File: src/rtl/btn_conditioner.sv
// Multi-channel button/switch conditioner: two-flop synchroniser, debounce filter,
// and registered press, release and long-press pulses per channel.
module btn_conditioner #(
    parameter int N               = 5,
    parameter int DEBOUNCE_CYCLES = 500000,
    parameter int HOLD_CYCLES     = 50000000
) (
    input  logic         clk,
    input  logic         rst_n,
    input  logic [N-1:0] btn_in,
    output logic [N-1:0] db_level,
    output logic [N-1:0] press_pulse,
    output logic [N-1:0] release_pulse,
    output logic [N-1:0] long_press
);

    localparam int DW = $clog2(DEBOUNCE_CYCLES + 1);
    localparam int HW = $clog2(HOLD_CYCLES + 1);
    localparam logic [DW-1:0] DB_LAST   = DW'(DEBOUNCE_CYCLES - 1);
    localparam logic [HW-1:0] HOLD_LAST = HW'(HOLD_CYCLES - 1);
    localparam logic [HW-1:0] HOLD_MAX  = HW'(HOLD_CYCLES);

    logic [N-1:0]  sync1_q, sync2_q;
    logic [N-1:0]  db_q, db_d;
    logic [N-1:0]  press_q, press_d;
    logic [N-1:0]  rel_q, rel_d;
    logic [N-1:0]  long_q, long_d;
    logic [N-1:0]  done_q, done_d;
    logic [DW-1:0] db_cnt_q [N];
    logic [DW-1:0] db_cnt_d [N];
    logic [HW-1:0] hold_q [N];
    logic [HW-1:0] hold_d [N];

    always_ff @(posedge clk or negedge rst_n) begin
        if (!rst_n) begin
            sync1_q <= '0;
            sync2_q <= '0;
            db_q    <= '0;
            press_q <= '0;
            rel_q   <= '0;
            long_q  <= '0;
            done_q  <= '0;
            for (int i = 0; i < N; i++) begin
                db_cnt_q[i] <= '0;
                hold_q[i]   <= '0;
            end
        end else begin
            sync1_q <= btn_in;
            sync2_q <= sync1_q;
            db_q    <= db_d;
            press_q <= press_d;
            rel_q   <= rel_d;
            long_q  <= long_d;
            done_q  <= done_d;
            for (int i = 0; i < N; i++) begin
                db_cnt_q[i] <= db_cnt_d[i];
                hold_q[i]   <= hold_d[i];
            end
        end
    end

    always_comb begin
        db_d    = db_q;
        press_d = '0;
        rel_d   = '0;
        long_d  = '0;
        done_d  = done_q;
        for (int i = 0; i < N; i++) begin
            db_cnt_d[i] = db_cnt_q[i];
            hold_d[i]   = hold_q[i];
        end

        for (int i = 0; i < N; i++) begin
            // Any cycle where the synchronised input agrees with the accepted level restarts the filter.
            if (sync2_q[i] == db_q[i]) begin
                db_cnt_d[i] = '0;
            end else if (db_cnt_q[i] == DB_LAST) begin
                db_cnt_d[i] = '0;
                db_d[i]     = ~db_q[i];
                press_d[i]  = ~db_q[i];
                rel_d[i]    = db_q[i];
            end else begin
                db_cnt_d[i] = db_cnt_q[i] + DW'(1);
            end

            // A release on the terminal hold edge wins, so long_press is suppressed.
            if (press_d[i] || rel_d[i]) begin
                hold_d[i] = '0;
                done_d[i] = 1'b0;
            end else if (db_q[i] && !done_q[i]) begin
                if (hold_q[i] == HOLD_LAST) begin
                    hold_d[i] = HOLD_MAX;
                    long_d[i] = 1'b1;
                    done_d[i] = 1'b1;
                end else begin
                    hold_d[i] = hold_q[i] + HW'(1);
                end
            end
        end
    end

    assign db_level      = db_q;
    assign press_pulse   = press_q;
    assign release_pulse = rel_q;
    assign long_press    = long_q;

endmodule

File: config.mk
export PLATFORM = ihp-sg13g2
export DESIGN_NAME = btn_conditioner
export DESIGN_NICKNAME = d
export VERILOG_FILES = /design/src/rtl/btn_conditioner.sv
export SDC_FILE = /design/constraint.sdc
export NUM_CORES = 1
export LEC_CHECK = 0
export BUFFER_PORTS_ARGS = -buffer_cell sg13g2_buf_2
export CAP_MARGIN = 40
export CORE_MARGIN = 20
export CORE_UTILIZATION = 26
export DETAILED_ROUTE_END_ITERATION = 10
export PLACE_DENSITY_LB_ADDON = 0.2
export SETUP_SLACK_MARGIN = 0.15
export SYNTH_ARGS = -nofsm -noshare
export SYNTH_HDL_FRONTEND = slang
export SYNTH_SLANG_ARGS = --single-unit
File: constraint.sdc
create_clock -name clk -period 1.7 [get_ports clk]
set_input_delay 0.34 -clock clk [delete_from_list [all_inputs] [get_ports clk]]
set_output_delay 0.34 -clock clk [all_outputs]
set_load 0.01 [all_outputs]
### Word level (Yosys, flattened, before mapping)

Index checks and enable logic that the tools add are counted.

* input port bits: 7
* flip-flop bits (word level): 260
* logic and storage cells: 170

* bitwise operators: 10
* mux-type cells: 75
* reduce and logical (&&, ||, !) cells: 35
* equality and inequality tests: 15
* $add $sub $neg: 10

Operators by type and width (number)
* 26-bit two-way mux: 15
* 19-bit two-way mux: 10
* 26-bit by 1-bit adder with 26-bit output (second input constant): 5
* 26-bit == test (second input constant): 5
* 19-bit by 1-bit adder with 19-bit output (second input constant): 5
* 19-bit == test (second input constant): 5
* 1-bit two-way mux: 50
* 2-bit AND reduction: 10
* 2-bit nonzero test: 10
* 1-bit inverter: 10
* 1-bit == test: 5
* 1-bit logical AND: 5
* 1-bit logical NOT: 5
* 1-bit logical OR: 5

### Longest topological paths before layout

Gate-level depths: netlist (run 1).

* depth after elaboration: 6
* gate-level depth with buffers: 10

### Least setup slack after synthesis (run 1)

No wires, ideal clock.

* path type: register -> register
* start point: register db_q[3], in the netlist db_level[3]
* end point: register hold_q[47] in the netlist's numbering
* stages on the path, launching flop included: 9
* data arrival time: 1.136 ns
* library setup time: 0.119 ns
* path slack: 0.445 ns
* clock period less this slack: 1.255 ns
* buffers on the path: 3
* required time: 1.581 ns
* cell sequence: dfrbpq_1 > nand3b_1 > buf_1 > or3_1 > buf_1 > buf_1 > nor4_1 > xnor2_1 > nor2_1

* word-level cells in the longest chain between the ends: 5
* elaborated cells on any way between the ends: 10
* classes of those cells: 1 x eq/ne; 5 x mux; 1 x bitwise; 3 x reduce/logical

Ends and longest elaborated chain
* from (decl): RTL line 24 `logic [N-1:0] db_q, db_d;`
* from (signal assigned): RTL line 38 `db_q <= '0;`
* from (signal assigned): RTL line 50 `db_q <= db_d;`
* 1-bit inverter: RTL line 80 `press_d[i] = ~db_q[i];`
* 1-bit two-way mux: RTL line 77 `end else if (db_cnt_q[i] == DB_LAST) begin`
* 1-bit two-way mux: RTL line 75 `if (sync2_q[i] == db_q[i]) begin`
* 1-bit logical OR: RTL line 87 `if (press_d[i] || rel_d[i]) begin`
* 26-bit two-way mux / 2-bit nonzero test (equally long branches)
* to (signal, indexed assignment): RTL line 57 `hold_q[i] <= hold_d[i];`
* to (decl): RTL line 31 `logic [HW-1:0] hold_q [N];`

Several ways; a longest one is shown, not always the timed one.
A chain may end at the register's enable or synchronous reset.

### Worst setup path in the final report (run 1)

* start point: register db_cnt_q[24] in the netlist's numbering
* end point: register hold_q[36] in the netlist's numbering

* word-level cells in the longest chain between the ends: 5
* elaborated cells on any way between the ends: 8
* classes of those cells: 1 x eq/ne; 5 x mux; 2 x reduce/logical

Ends and longest elaborated chain
* from (decl): RTL line 29 `logic [DW-1:0] db_cnt_q [N];`
* from (signal, indexed assignment): RTL line 56 `db_cnt_q[i] <= db_cnt_d[i];`
* 19-bit == test *: RTL line 77
* 1-bit two-way mux: RTL line 77
* 1-bit two-way mux: RTL line 75
* 1-bit logical OR *: RTL line 87
* 26-bit two-way mux / 2-bit nonzero test (equally long branches)

Mark *: on every way between the ends. The rest lies on a longest branch, timed or not.

==> run_summary.xml, run 1 <==
<?xml version="1.0" encoding="UTF-8"?>
<metrics>
  <group name="worst_setup_path">
    <metric name="crit_path_cell_trace" unit="">or4_1 &gt; nor4_1 &gt; nand4_1 &gt; nor2_1 &gt; buf_1 &gt; nor2_1</metric>
    <metric name="critical_path.max_stage_delay" unit="ps">260</metric>
    <metric name="worst-r2r-setup-slack" unit="ps">310</metric>
    <metric name="nature_of_the_critical_path_endpoint" unit="">flop</metric>
    <metric name="startpoint_type_of_the_worst_setup_path" unit="">flop</metric>
    <metric name="worst_reg2reg_path_depth" unit="">6</metric>
    <metric name="crit_top_cell" unit="">nor2_1</metric>
    <metric name="rr_startpoint" unit="">db_cnt_q[24]</metric>
    <metric name="criticalPathCategory" unit="">flop to flop</metric>
    <metric name="worstReg2RegEnd" unit="">hold_q[36]</metric>
    <metric name="cpMaxStageDelayCell" unit="">nor2_1</metric>
    <metric name="required" unit="ps">1850</metric>
    <metric name="critical_path.max_fanout" unit="">6</metric>
    <metric name="worst_ep_arrival" unit="ps">1540</metric>
  </group>
  <group name="logic_synthesis">
    <metric name="netlist_instances" unit="">1261</metric>
    <metric name="yosysWarningCount" unit="">1</metric>
    <metric name="synth_area_leader_cell" unit="">dfrbpq_1</metric>
    <metric name="post_synth_main_area_contributors" unit="">dfrbpq_1 56%, xor2_1 7.7%, nor2_1 7.6%</metric>
    <metric name="yosys.area.top_type_share" unit="%">55.9</metric>
    <metric name="synth.yosys.seq_area_share" unit="%">55.9</metric>
    <metric name="synth_cell_types" unit="">30</metric>
    <metric name="post_synth_instance_area" unit="sq um">22800</metric>
    <metric name="postSynthRegisterBits" unit="">260</metric>
    <metric name="syn-num-nets" unit="">1268</metric>
    <metric name="synth.avg_cell_area" unit="sq um">18.1</metric>
  </group>
  <group name="finish">
    <metric name="antennaDiodeCount" unit="">0</metric>
    <metric name="finalNetCount" unit="">1374</metric>
    <metric name="multi_input_logic_area" unit="sq um">9030</metric>
    <metric name="register_area" unit="sq um">12700</metric>
    <metric name="post_route_cells_drive_above_1_share" unit="%">8.67</metric>
    <metric name="fin_area" unit="sq um">25500</metric>
    <metric name="fill_cells" unit="">5636</metric>
    <metric name="flow.area_growth_from_synthesis" unit="%">11.8</metric>
  </group>
  <group name="power_and_ir_drop">
    <metric name="total_leakage_power" unit="nW">3910</metric>
    <metric name="power.ir.vdd_worst" unit="uV">7750</metric>
    <metric name="p_per_area" unit="nW/um^2">576</metric>
    <metric name="totalPowerFinal" unit="mW">14.7</metric>
  </group>
  <group name="floorplanning">
    <metric name="core_region_area" unit="sq um">86100</metric>
    <metric name="die_y" unit="microns">336</metric>
    <metric name="i_o_pin_count" unit="">27</metric>
    <metric name="fp.dieW" unit="microns">336</metric>
    <metric name="initial_utilization" unit="%">26.5</metric>
    <metric name="die_area" unit="sq um">113000</metric>
    <metric name="taps" unit="">0</metric>
    <metric name="num_rows" unit="">77</metric>
  </group>
  <group name="worst_hold_path">
    <metric name="hold_path.startpoint" unit="">btn_in[3]</metric>
    <metric name="hold_class" unit="">input pin to flop</metric>
    <metric name="hold_path_end" unit="">sync1_q[3]</metric>
    <metric name="timing.hold.worst_path_depth" unit="">1</metric>
  </group>
  <group name="grt">
    <metric name="overflow" unit="">0</metric>
    <metric name="grt_pass1_vias" unit="">8999</metric>
    <metric name="grt_first_pass_wirelength" unit="microns">55000</metric>
    <metric name="gr-usage-all-layers" unit="%">3.95</metric>
    <metric name="grt_start_max_net_pins" unit="">9</metric>
    <metric name="number_of_antenna_violations_at_the_first_check_in_global_routing" unit="">0</metric>
  </group>
  <group name="timing">
    <metric name="timing.final.crit_period" unit="ps">1390</metric>
    <metric name="totalNegativeSetupSlack" unit="ps">0</metric>
    <metric name="timing_worst_slew_pin_value" unit="ps">392</metric>
    <metric name="timing.hold.ws" unit="ps">158</metric>
    <metric name="drv_fanout" unit="">0</metric>
    <metric name="finalCritPeriodShare" unit="%">81.9</metric>
    <metric name="fmaxAchievable" unit="MHz">718</metric>
    <metric name="slew_violations" unit="">0</metric>
    <metric name="relSlewSlack" unit="%">84.4</metric>
    <metric name="timing.clock.skew" unit="ps">5.67</metric>
    <metric name="report.final.hold_viol_count" unit="">0</metric>
    <metric name="setup_slack_after_layout" unit="ps">308</metric>
    <metric name="grt_setup_unrepaired" unit="">no</metric>
    <metric name="finalSetupViolations" unit="">0</metric>
  </group>
  <group name="run_status">
    <metric name="run_status" unit="">finished clean</metric>
  </group>
  <group name="placed_design">
    <metric name="instance_area_at_placement" unit="sq um">23200</metric>
    <metric name="pre_cts_ws" unit="ps">235</metric>
    <metric name="buffer_ports.inserted" unit="">26</metric>
    <metric name="detailed_place_hpwl" unit="microns">23800</metric>
    <metric name="gpl.final_weighted_congestion" unit="">0.459</metric>
  </group>
  <group name="drt">
    <metric name="post-route-drc-count" unit="">0</metric>
    <metric name="drt.antenna.violating_nets" unit="">0</metric>
    <metric name="drt-initial-drc-count" unit="">239</metric>
    <metric name="route.detailed.wl_per_inst" unit="microns">24.3</metric>
    <metric name="routed_wirelength" unit="microns">33300</metric>
    <metric name="metal3_wirelength" unit="microns">14700</metric>
    <metric name="detail_route.first_pass.iterations" unit="">4</metric>
    <metric name="avgViaCountPerCell" unit="">6.10</metric>
    <metric name="metal4WireLength" unit="microns">141</metric>
    <metric name="vias" unit="">8379</metric>
    <metric name="wl_metal2" unit="microns">18500</metric>
  </group>
  <group name="cts">
    <metric name="cts-htree-levels" unit="">3</metric>
    <metric name="clock_buffers_created_by_tritoncts" unit="">42</metric>
    <metric name="cts.sinks" unit="">260</metric>
    <metric name="cts_tree" unit="">done</metric>
    <metric name="clk_transition_reported_paths" unit="ps">20</metric>
    <metric name="clock_path_buffers" unit="">3</metric>
    <metric name="clock_tree.root_cell" unit="">buf_16</metric>
    <metric name="clk_latency" unit="ps">270</metric>
    <metric name="cts_hold_buf" unit="">0</metric>
  </group>
  <group name="flow_run">
    <metric name="maximum_capacitance_violations" unit="">0</metric>
  </group>
</metrics>
-- sequential cells by signal, indices dropped and copies added (netlist names) --
register       cells
release_pulse      5
sync1_q            5
db_level           5
sync2_q            5
done_q             5
hold_q           130
long_press         5
db_cnt_q          95
press_pulse        5
-- cell type report --
class	instances	share of cell area, %
sequential	260	50.0
multi-input combinational	871	35.5
clock buffer	49	8.73
timing repair buffer	142	4.63
inverter	50	1.08
clock inverter	1	0.0428
-- cells in the final DEF (no fill, tap or decap), types with 4 or more instances in the layout --
master | Yosys | routed
nor3_1 | 28 | 28
or3_1 | 10 | 10
or4_1 | 5 | 5
nand3_1 | 65 | 65
buf_16 | 0 | 49
nand3b_1 | 4 | 4
nor4_2 | 5 | 5
buf_2 | 18 | 55
xnor2_1 | 93 | 93
and3_1 | 14 | 14
and4_1 | 20 | 20
a21oi_1 | 16 | 16
nor2_1 | 239 | 238
buf_1 | 50 | 83
dfrbpq_1 | 260 | 260
o21ai_1 | 16 | 16
nor2b_1 | 10 | 10
xor2_1 | 120 | 120
nor4_1 | 40 | 40
nand2_1 | 71 | 71
and2_1 | 26 | 26
nand4_1 | 77 | 77
inv_1 | 49 | 49
nand2b_1 | 7 | 7
-- critical path: cells and delay by family (launching register included) --
kind	cells	cell delay (ps)
AND/OR/NAND/NOR	5	870
buffers and inverters	1	190
flip-flops	1	210
-- Yosys cell counts --
cell type / count
nor3_2: 1
xor2_1: 120
nor2_2: 1
nand3_1: 65
a21oi_1: 16
or4_1: 5
nand4_1: 77
buf_2: 18
nand2b_1: 7
inv_1: 49
nor4_2: 5
dfrbpq_1: 260
and3_1: 14
or2_1: 2
buf_8: 3
buf_1: 50
and4_1: 20
or3_1: 10
inv_2: 1
buf_4: 9
nand3b_1: 4
xnor2_1: 93
a21oi_2: 1
nor4_1: 40
nor3_1: 28
nor2_1: 239
and2_1: 26
nand2_1: 71
nor2b_1: 10
o21ai_1: 16
-- timing repair --
item | 4_1_cts | 5_1_grt
hold endpoints to repair | 0 | 0
setup buffers | 0 | 5
resized for setup | 0 | 3
endpoints found under the setup margin | 0 | 22
-- per-stage QoR --
step / utilization, % / cells
floorplan: - / 1261
global placement: 26.9 / 1315
detailed placement: 26.9 / 1318
CTS: 29.5 / 1368
global route: 29.6 / 1373
finish: 29.6 / 1373
-- worst max-delay path by stage --
stage	from	endpoint	slack, ps	cells past startpoint
final	db_cnt_q[24]	hold_q[36]	310	6
after global routing	db_cnt_q[0]	db_cnt_q[13]	160	8
after CTS	db_cnt_q[59]	hold_q[85]	220	9
after detailed placement	db_cnt_q[59]	hold_q[85]	240	9
after global placement	db_level[0]	hold_q[129]	280	5
after floorplan	db_level[3]	hold_q[47]	450	8
-- power breakdown --
group / total, mW / switching (mW) / internal [mW]
logic: 0.172 / 0.122 / 0.0500
registers: 8.34 / 0.0231 / 8.32
clock network: 6.14 / 1.94 / 4.19
total: 14.7 / 2.09 / 12.6
-- per-layer routing --
metal	track usage [%]	vias up	part of all wire, %
Metal1	-	4639	-
Metal4	0	0	0.42
Metal2	9.73	3715	55
Metal3	6.38	25	44
Metal5	0	-	0
-- cells by family (layout without fill, tap and decap cells) --
group / after synthesis / after routing / synth area share, %
flops: 260 / 260 / 55.9
xor+xnor: 213 / 213 / 13.6
compound gates: 33 / 33 / 1.34
simple gates: 625 / 625 / 24.7
buf+inv: 130 / 242 / 4.40
Note: power is estimated with default switching activity, not from simulation.
==> run 2: changes to the inputs <==
--- a/config.mk
+++ b/config.mk
@@ -5,6 +5,7 @@
 export SDC_FILE = /design/constraint.sdc
 export NUM_CORES = 1
 export LEC_CHECK = 0
+export ABC_AREA = 1
 export BUFFER_PORTS_ARGS = -buffer_cell sg13g2_buf_2
 export CAP_MARGIN = 40
 export CORE_MARGIN = 20
==> constraint.sdc (replaced) <==
create_clock -name clk -period 1.1 [get_ports clk]
set_input_delay 0.22 -clock clk [delete_from_list [all_inputs] [get_ports clk]]
set_output_delay 0.22 -clock clk [all_outputs]
set_load 0.01 [all_outputs]
==> run_summary.xml, run 2 <==
<?xml version="1.0" encoding="UTF-8"?>
<metrics>
  <group name="power_and_ir_drop">
    <metric name="total_leakage_power" unit="nW">3310</metric>
    <metric name="power.internal" unit="mW">19.5</metric>
    <metric name="pwr-share-clk" unit="%">41.8</metric>
    <metric name="power.switching" unit="mW">3.30</metric>
    <metric name="power.ir.vdd_worst" unit="uV">37200</metric>
    <metric name="totalPowerFinal" unit="mW">22.8</metric>
    <metric name="switching_share" unit="%">14.5</metric>
    <metric name="power.share.combinational" unit="%">1.7</metric>
    <metric name="p_per_area" unit="nW/um^2">671</metric>
    <metric name="p_seq_share" unit="%">56.5</metric>
  </group>
  <group name="timing">
    <metric name="drv_fanout" unit="">0</metric>
    <metric name="setup_slack_after_layout" unit="ps">-400</metric>
    <metric name="grt_setup_unrepaired" unit="">yes</metric>
    <metric name="fmaxAchievable" unit="MHz">667</metric>
    <metric name="timing_worst_slew_pin_value" unit="ps">277</metric>
    <metric name="finalCritPeriodShare" unit="%">136</metric>
    <metric name="relSlewSlack" unit="%">88.9</metric>
    <metric name="report.final.hold_viol_count" unit="">0</metric>
    <metric name="timing.clock.skew" unit="ps">6.54</metric>
    <metric name="timing.hold.ws" unit="ps">191</metric>
    <metric name="slew_violations" unit="">0</metric>
    <metric name="finalSetupViolations" unit="">212</metric>
    <metric name="timing.final.crit_period" unit="ps">1500</metric>
    <metric name="totalNegativeSetupSlack" unit="ps">-50470</metric>
  </group>
  <group name="worst_setup_path">
    <metric name="nature_of_the_critical_path_endpoint" unit="">flop</metric>
    <metric name="worst_ep_arrival" unit="ps">1650</metric>
    <metric name="worstReg2RegEnd" unit="">db_cnt_q[18]</metric>
    <metric name="worst-r2r-setup-slack" unit="ps">-400</metric>
    <metric name="criticalPathCategory" unit="">flop to flop</metric>
    <metric name="worst_path_dominant_cell_family" unit="">simple AND/OR/NAND/NOR gates</metric>
    <metric name="startpoint_type_of_the_worst_setup_path" unit="">flop</metric>
    <metric name="worst_reg2reg_path_depth" unit="">9</metric>
    <metric name="crit_path_cell_trace" unit="">nand3_1 &gt; nor3_2 &gt; nand4_1 &gt; nor3_2 &gt; nand4_1 &gt; nor3_2 &gt; nand3_1 &gt; nand2_1 &gt; a21oi_1</metric>
    <metric name="rr_startpoint" unit="">db_cnt_q[0]</metric>
    <metric name="critical_path.max_stage_delay" unit="ps">230</metric>
    <metric name="buffers_plus_inverters_on_the_worst_setup_path" unit="">0</metric>
    <metric name="critical_path.max_fanout" unit="">6</metric>
    <metric name="crit_top_cell" unit="">nor3_2</metric>
    <metric name="required" unit="ps">1250</metric>
    <metric name="cpMaxStageDelayCell" unit="">nor3_2</metric>
  </group>
  <group name="logic_synthesis">
    <metric name="netlist_instances" unit="">1418</metric>
    <metric name="post_synth_mux_area_share" unit="%">0</metric>
    <metric name="syn-num-nets" unit="">1425</metric>
    <metric name="synth.avg_cell_area" unit="sq um">15.5</metric>
    <metric name="post_synth_main_area_contributors" unit="">dfrbpq_1 58%, nor2_1 9.2%, nor3_1 7.9%</metric>
    <metric name="yosysWarningCount" unit="">1</metric>
    <metric name="synthMostInstantiatedCell" unit="">nor2_1</metric>
    <metric name="post_synth_instance_area" unit="sq um">22000</metric>
    <metric name="post_synth_and_or_nand_nor_area_fraction" unit="%">32.0</metric>
    <metric name="ys_top_cells_by_count" unit="">280 x nor2_1, 260 x dfrbpq_1, 226 x inv_1</metric>
    <metric name="synth-xor-area-share" unit="%">0.395</metric>
    <metric name="synth_area_leader_cell" unit="">dfrbpq_1</metric>
    <metric name="top_flip_flop_cell_by_instance_count_after_synthesis" unit="">dfrbpq_1</metric>
    <metric name="yosys.area.top_type_share" unit="%">57.8</metric>
    <metric name="main_combinational_cell_family_by_area_after_synthesis" unit="">simple AND/OR/NAND/NOR gates</metric>
    <metric name="synth.yosys.seq_area_share" unit="%">57.8</metric>
    <metric name="compound_cell_area_share_of_the_yosys_netlist" unit="%">3.44</metric>
    <metric name="synth_cell_types" unit="">28</metric>
    <metric name="postSynthRegisterBits" unit="">260</metric>
  </group>
  <group name="cts">
    <metric name="clock_buffers_created_by_tritoncts" unit="">42</metric>
    <metric name="cts-htree-levels" unit="">3</metric>
    <metric name="cts_tree" unit="">done</metric>
    <metric name="cts.sinks" unit="">260</metric>
    <metric name="clock_path_buffers" unit="">3</metric>
    <metric name="clk_transition_reported_paths" unit="ps">20</metric>
    <metric name="clk_latency" unit="ps">270</metric>
    <metric name="clock_tree.root_cell" unit="">buf_16</metric>
  </group>
  <group name="grt">
    <metric name="grt_first_pass_wirelength" unit="microns">70000</metric>
    <metric name="grt_pass1_vias" unit="">12219</metric>
    <metric name="overflow" unit="">0</metric>
    <metric name="number_of_antenna_violations_at_the_first_check_in_global_routing" unit="">0</metric>
    <metric name="grt_start_max_net_pins" unit="">9</metric>
    <metric name="gr-usage-all-layers" unit="%">5.12</metric>
  </group>
  <group name="drt">
    <metric name="metal3_wirelength" unit="microns">18100</metric>
    <metric name="avgViaCountPerCell" unit="">5.09</metric>
    <metric name="drt.antenna.violating_nets" unit="">0</metric>
    <metric name="route.detailed.wl_per_inst" unit="microns">19.1</metric>
    <metric name="wl_metal2" unit="microns">25000</metric>
    <metric name="highest_layer" unit="">Metal4</metric>
    <metric name="routed_wirelength" unit="microns">43500</metric>
    <metric name="post-route-drc-count" unit="">0</metric>
    <metric name="drt-initial-drc-count" unit="">373</metric>
    <metric name="detail_route.first_pass.iterations" unit="">4</metric>
    <metric name="metal4WireLength" unit="microns">399</metric>
    <metric name="vias" unit="">11594</metric>
  </group>
  <group name="placed_design">
    <metric name="dp_cells" unit="">1991</metric>
    <metric name="instance_area_at_placement" unit="sq um">27600</metric>
    <metric name="detailed_place_hpwl" unit="microns">29600</metric>
    <metric name="pre_cts_ws" unit="ps">-436</metric>
    <metric name="buffer_ports.inserted" unit="">26</metric>
    <metric name="gpl.final_weighted_congestion" unit="">0.459</metric>
  </group>
  <group name="finish">
    <metric name="post_layout_nonfiller_instances" unit="">2278</metric>
    <metric name="largest_register" unit="">hold_q</metric>
    <metric name="antennaDiodeCount" unit="">0</metric>
    <metric name="layout_commonest_cell" unit="">buf_1</metric>
    <metric name="flow.area_growth_from_synthesis" unit="%">54.3</metric>
    <metric name="fill_cells" unit="">5231</metric>
    <metric name="post_route_cells_drive_above_1_share" unit="%">33.5</metric>
    <metric name="finalNetCount" unit="">2279</metric>
    <metric name="most-common-layout-cells" unit="">611 x buf_1, 234 x dfrbpq_1, 159 x nor2_1</metric>
    <metric name="biggestRegsByFlops" unit="">hold_q (130), db_cnt_q (95)</metric>
    <metric name="largest_register_ff_count" unit="">130</metric>
    <metric name="fin_area" unit="sq um">34000</metric>
    <metric name="finish.utilization" unit="%">40.7</metric>
  </group>
  <group name="worst_hold_path">
    <metric name="hold_class" unit="">flop to flop</metric>
    <metric name="timing.hold.worst_path_depth" unit="">0</metric>
    <metric name="hold_path_end" unit="">sync2_q[3]</metric>
    <metric name="hold_path.startpoint" unit="">sync1_q[3]</metric>
  </group>
  <group name="floorplanning">
    <metric name="i_o_pin_count" unit="">27</metric>
    <metric name="initial_utilization" unit="%">26.4</metric>
    <metric name="fp.dieW" unit="microns">331</metric>
    <metric name="num_rows" unit="">76</metric>
    <metric name="die_y" unit="microns">331</metric>
    <metric name="die_area" unit="sq um">110000</metric>
    <metric name="core_region_area" unit="sq um">83600</metric>
    <metric name="taps" unit="">0</metric>
  </group>
  <group name="run_status">
    <metric name="run_status" unit="">finished with violations</metric>
    <metric name="violations" unit="">setup timing</metric>
  </group>
  <group name="flow_run">
    <metric name="maximum_capacitance_violations" unit="">0</metric>
  </group>
</metrics>
run 2: worst max-delay path by stage:
| stage | startpoint | to | depth (start not counted) |
|---|---|---|---|
| global route | db_cnt_q[19] | db_cnt_q[37] | 10 |
| detailed placement | db_cnt_q[77] | db_cnt_q[92] | 11 |
| finish | db_cnt_q[0] | db_cnt_q[18] | 9 |
| global placement | db_cnt_q[58] | hold_q[89] | 10 |
| floorplan | db_cnt_q[39] | db_cnt_q[54] | 9 |
| CTS | db_cnt_q[1] | db_cnt_q[16] | 10 |
run 2: power by group through the flow:
| stage | logic (mW) | registers [mW] | clock network, mW |
|---|---|---|---|
| floorplan | 0.0655 | 13.0 | 0 |
| global placement | 0.351 | 13.0 | 0 |
| detailed placement | 0.355 | 13.0 | 0 |
| CTS | 0.384 | 12.9 | 9.73 |
| global route | 0.436 | 12.9 | 10.1 |
| finish | 0.390 | 12.9 | 9.53 |
run 2: cell type report:
type                            instances  area [sq um]  share of cell area, %
Sequential cell                       260         12800                   37.6
Multi-Input combinational cell        910          9910                   29.1
Timing Repair Buffer                  832          7590                   22.3
Clock buffer                           49          2220                   6.54
Inverter                              226          1480                   4.36
Clock inverter                          1          10.9                 0.0320
run 2: worst reg2reg max path, stage delays in order (launching register included):
cell and delay (ps):
dfrbpq_2 180, nand3_1 130, nor3_2 100, nand4_1 150
nor3_2 140, nand4_1 190, nor3_2 230, nand3_1 140
nand2_1 60, a21oi_1 60
run 2: logic make-up (layout without fill, tap and decap cells):
kind of cell | after synthesis | in the layout
DFF | 260 | 260
buffers and inverters | 248 | 1108
xor gates and xnor gates | 6 | 6
AOI/OAI and AO/OA | 77 | 77
and+or+nand+nor | 827 | 827
run 2: what timing repair did:
item | in CTS | in global routing
endpoints found under the hold margin | 5 | 0
cloned | 0 | 0
setup buffers | 171 | 61
setup endpoints to repair | 242 | 249
gates resized for setup | 206 | 274
pin swaps | 119 | 126
hold buffers | 5 | 0
run 2: metal layers:
layer | vias to the layer above | track usage, %
Metal5 | - | 0
Metal4 | 0 | 0
Metal3 | 92 | 8.43
Metal2 | 4914 | 12.4
Metal1 | 6588 | -
==> run 3: changes to the inputs <==
==> constraint.sdc (replaced) <==
create_clock -name clk -period 1.1 [get_ports clk]
set_input_delay 0.055 -clock clk [delete_from_list [all_inputs] [get_ports clk]]
set_output_delay 0.055 -clock clk [all_outputs]
set_load 0.01 [all_outputs]
==> run_summary.xml, run 3 (synthesized netlist as in run 2, its figures left out) <==
<?xml version="1.0" encoding="UTF-8"?>
<metrics>
  <group name="timing">
    <metric name="report.final.hold_viol_count" unit="">0</metric>
    <metric name="timing.final.crit_period" unit="ps">1510</metric>
    <metric name="slew_violations" unit="">0</metric>
    <metric name="drv_fanout" unit="">0</metric>
    <metric name="finalCritPeriodShare" unit="%">137</metric>
    <metric name="timing.clock.skew" unit="ps">4.27</metric>
    <metric name="timing_worst_slew_pin_value" unit="ps">277</metric>
    <metric name="fmaxAchievable" unit="MHz">662</metric>
    <metric name="grt_setup_unrepaired" unit="">yes</metric>
    <metric name="relSlewSlack" unit="%">89.0</metric>
    <metric name="finalSetupViolations" unit="">206</metric>
    <metric name="timing.hold.ws" unit="ps">186</metric>
    <metric name="setup_slack_after_layout" unit="ps">-410</metric>
  </group>
  <group name="placed_design">
    <metric name="gpl.final_weighted_congestion" unit="">0.459</metric>
    <metric name="buffer_ports.inserted" unit="">26</metric>
    <metric name="dp_cells" unit="">1987</metric>
    <metric name="detailed_place_hpwl" unit="microns">29200</metric>
  </group>
  <group name="worst_hold_path">
    <metric name="hold_class" unit="">input pin to asynchronous set/reset pin</metric>
  </group>
  <group name="drt">
    <metric name="vias" unit="">11772</metric>
    <metric name="avgViaCountPerCell" unit="">5.11</metric>
    <metric name="drt-initial-drc-count" unit="">366</metric>
    <metric name="metal3_wirelength" unit="microns">18200</metric>
    <metric name="wl_metal2" unit="microns">25000</metric>
    <metric name="route.detailed.wl_per_inst" unit="microns">19.0</metric>
    <metric name="routed_wirelength" unit="microns">43700</metric>
    <metric name="metal4WireLength" unit="microns">461</metric>
    <metric name="post-route-drc-count" unit="">0</metric>
    <metric name="detail_route.first_pass.iterations" unit="">4</metric>
    <metric name="drt.antenna.violating_nets" unit="">0</metric>
  </group>
  <group name="finish">
    <metric name="finalNetCount" unit="">2304</metric>
    <metric name="multi_input_logic_area" unit="sq um">9790</metric>
    <metric name="post_route_cells_drive_above_1_share" unit="%">32.0</metric>
    <metric name="largest_register_ff_count" unit="">130</metric>
    <metric name="most-common-layout-cells" unit="">635 x buf_1, 236 x dfrbpq_1, 169 x nor2_1</metric>
    <metric name="flow.area_growth_from_synthesis" unit="%">54.4</metric>
    <metric name="register_area" unit="sq um">12800</metric>
    <metric name="largest_register" unit="">hold_q</metric>
    <metric name="antennaDiodeCount" unit="">0</metric>
    <metric name="post_layout_nonfiller_instances" unit="">2303</metric>
    <metric name="finish.utilization" unit="%">40.7</metric>
    <metric name="fill_cells" unit="">5223</metric>
    <metric name="biggestRegsByFlops" unit="">hold_q (130), db_cnt_q (95)</metric>
    <metric name="layout_commonest_cell" unit="">buf_1</metric>
  </group>
  <group name="floorplanning">
    <metric name="fp.dieW" unit="microns">331</metric>
    <metric name="die_y" unit="microns">331</metric>
    <metric name="i_o_pin_count" unit="">27</metric>
    <metric name="num_rows" unit="">76</metric>
    <metric name="core_region_area" unit="sq um">83600</metric>
    <metric name="initial_utilization" unit="%">26.4</metric>
    <metric name="taps" unit="">0</metric>
    <metric name="die_area" unit="sq um">110000</metric>
  </group>
  <group name="cts">
    <metric name="clock_buffers_created_by_tritoncts" unit="">42</metric>
    <metric name="cts_tree" unit="">done</metric>
    <metric name="cts-htree-levels" unit="">3</metric>
    <metric name="cts.sinks" unit="">260</metric>
    <metric name="clk_latency" unit="ps">270</metric>
    <metric name="clock_path_buffers" unit="">3</metric>
    <metric name="clock_tree.root_cell" unit="">buf_16</metric>
    <metric name="clk_transition_reported_paths" unit="ps">30</metric>
  </group>
  <group name="power_and_ir_drop">
    <metric name="power.share.combinational" unit="%">1.7</metric>
    <metric name="power.ir.vdd_worst" unit="uV">9200</metric>
    <metric name="p_seq_share" unit="%">56.4</metric>
    <metric name="power.switching" unit="mW">3.31</metric>
    <metric name="total_leakage_power" unit="nW">3310</metric>
    <metric name="pwr-share-clk" unit="%">41.9</metric>
    <metric name="switching_share" unit="%">14.5</metric>
    <metric name="power.internal" unit="mW">19.5</metric>
    <metric name="p_per_area" unit="nW/um^2">670</metric>
  </group>
  <group name="worst_setup_path">
    <metric name="criticalPathCategory" unit="">flop to flop</metric>
    <metric name="critical_path.max_fanout" unit="">2</metric>
    <metric name="required" unit="ps">1250</metric>
    <metric name="cpMaxStageDelayCell" unit="">dfrbpq_1</metric>
    <metric name="startpoint_type_of_the_worst_setup_path" unit="">flop</metric>
    <metric name="critical_path.max_stage_delay" unit="ps">180</metric>
    <metric name="worst_ep_arrival" unit="ps">1660</metric>
    <metric name="worst_reg2reg_path_depth" unit="">14</metric>
    <metric name="timing.critical_path.from" unit="">db_cnt_q[21]</metric>
    <metric name="nature_of_the_critical_path_endpoint" unit="">flop</metric>
    <metric name="rr_startpoint" unit="">db_cnt_q[21]</metric>
    <metric name="crit_path_cell_trace" unit="">nand3_1 &gt; nor3_2 &gt; nand4_1 &gt; nor3_2 &gt; buf_1 &gt; buf_1 &gt; buf_1 &gt; buf_1 &gt; buf_2 &gt; nand2_2 &gt; nor2b_2 &gt; buf_1 &gt; buf_1 &gt; nor3_1</metric>
    <metric name="crit_top_cell" unit="">buf_1</metric>
  </group>
  <group name="run_status">
    <metric name="violations" unit="">setup timing</metric>
    <metric name="run_status" unit="">finished with violations</metric>
  </group>
  <group name="grt">
    <metric name="grt.metal4_usage" unit="%">0</metric>
    <metric name="grtUsagemetal2" unit="%">12.4</metric>
    <metric name="grt_pass1_vias" unit="">12207</metric>
    <metric name="gr-usage-all-layers" unit="%">5.08</metric>
    <metric name="grt_first_pass_wirelength" unit="microns">69700</metric>
    <metric name="grt_start_max_net_pins" unit="">9</metric>
    <metric name="grt.metal3_usage" unit="%">8.30</metric>
    <metric name="grt_most_used_layer" unit="">Metal2</metric>
    <metric name="number_of_antenna_violations_at_the_first_check_in_global_routing" unit="">0</metric>
    <metric name="overflow" unit="">0</metric>
  </group>
  <group name="flow_run">
    <metric name="maximum_capacitance_violations" unit="">0</metric>
  </group>
</metrics>
[run 3: worst paths after layout]
path                                 to  slack, ps
max in group asynchronous    hold_q[62]        560
max                        db_cnt_q[30]       -410
min in group clk             sync2_q[3]        190
min reg2reg                  sync2_q[3]        190
max reg2reg                db_cnt_q[30]       -410
min                           hold_q[9]        190
[run 3: metrics by stage]
step                      setup slack, ps  area [sq um]  setup TNS, ps  total power, mW
after CTS                            -348         32100         -44080             22.9
final                                -410         34000         -51150             22.8
after global routing                 -541         34000         -78550             23.4
after floorplan                      -465         23200         -27020             13.0
after global placement               -361         27500         -44260             13.3
after detailed placement             -387         27500         -45830             13.3
[run 3: power groups by stage]
stage | clock [mW] | sequential, mW | combinational, mW
after CTS | 9.69 | 12.9 | 0.382
after global placement | 0 | 13.0 | 0.354
after global routing | 10.1 | 12.9 | 0.435
after detailed placement | 0 | 13.0 | 0.355
final | 9.55 | 12.9 | 0.389
after floorplan | 0 | 13.0 | 0.0655
[run 3: metal layers]
metal,share of wire [%],vias up
Metal2,57,5049
Metal4,1.1,0
Metal3,42,91
Metal1,-,6632
Metal5,0,-
[run 3: critical path: cells and delay by family (launching register included)]
| kind | cells | cell delay, ps |
|---|---|---|
| and+or+nand+nor | 7 | 710 |
| buffers and inverters | 7 | 510 |
| DFF | 1 | 180 |
[run 3: cell type report]
type	instances	area share [%]
Timing Repair Buffer	857	22.7
Clock inverter	1	0.0320
Multi-Input combinational cell	910	28.8
Sequential cell	260	37.6
Clock buffer	49	6.53
Inverter	226	4.38
[run 3: timing repair]
action                     in CTS  in global routing
setup endpoints to repair     235                243
setup buffers                 177                 84
pin swaps                     118                117
gates resized for setup       206                245
hold buffers                    5                  0
hold endpoints to repair        5                  0
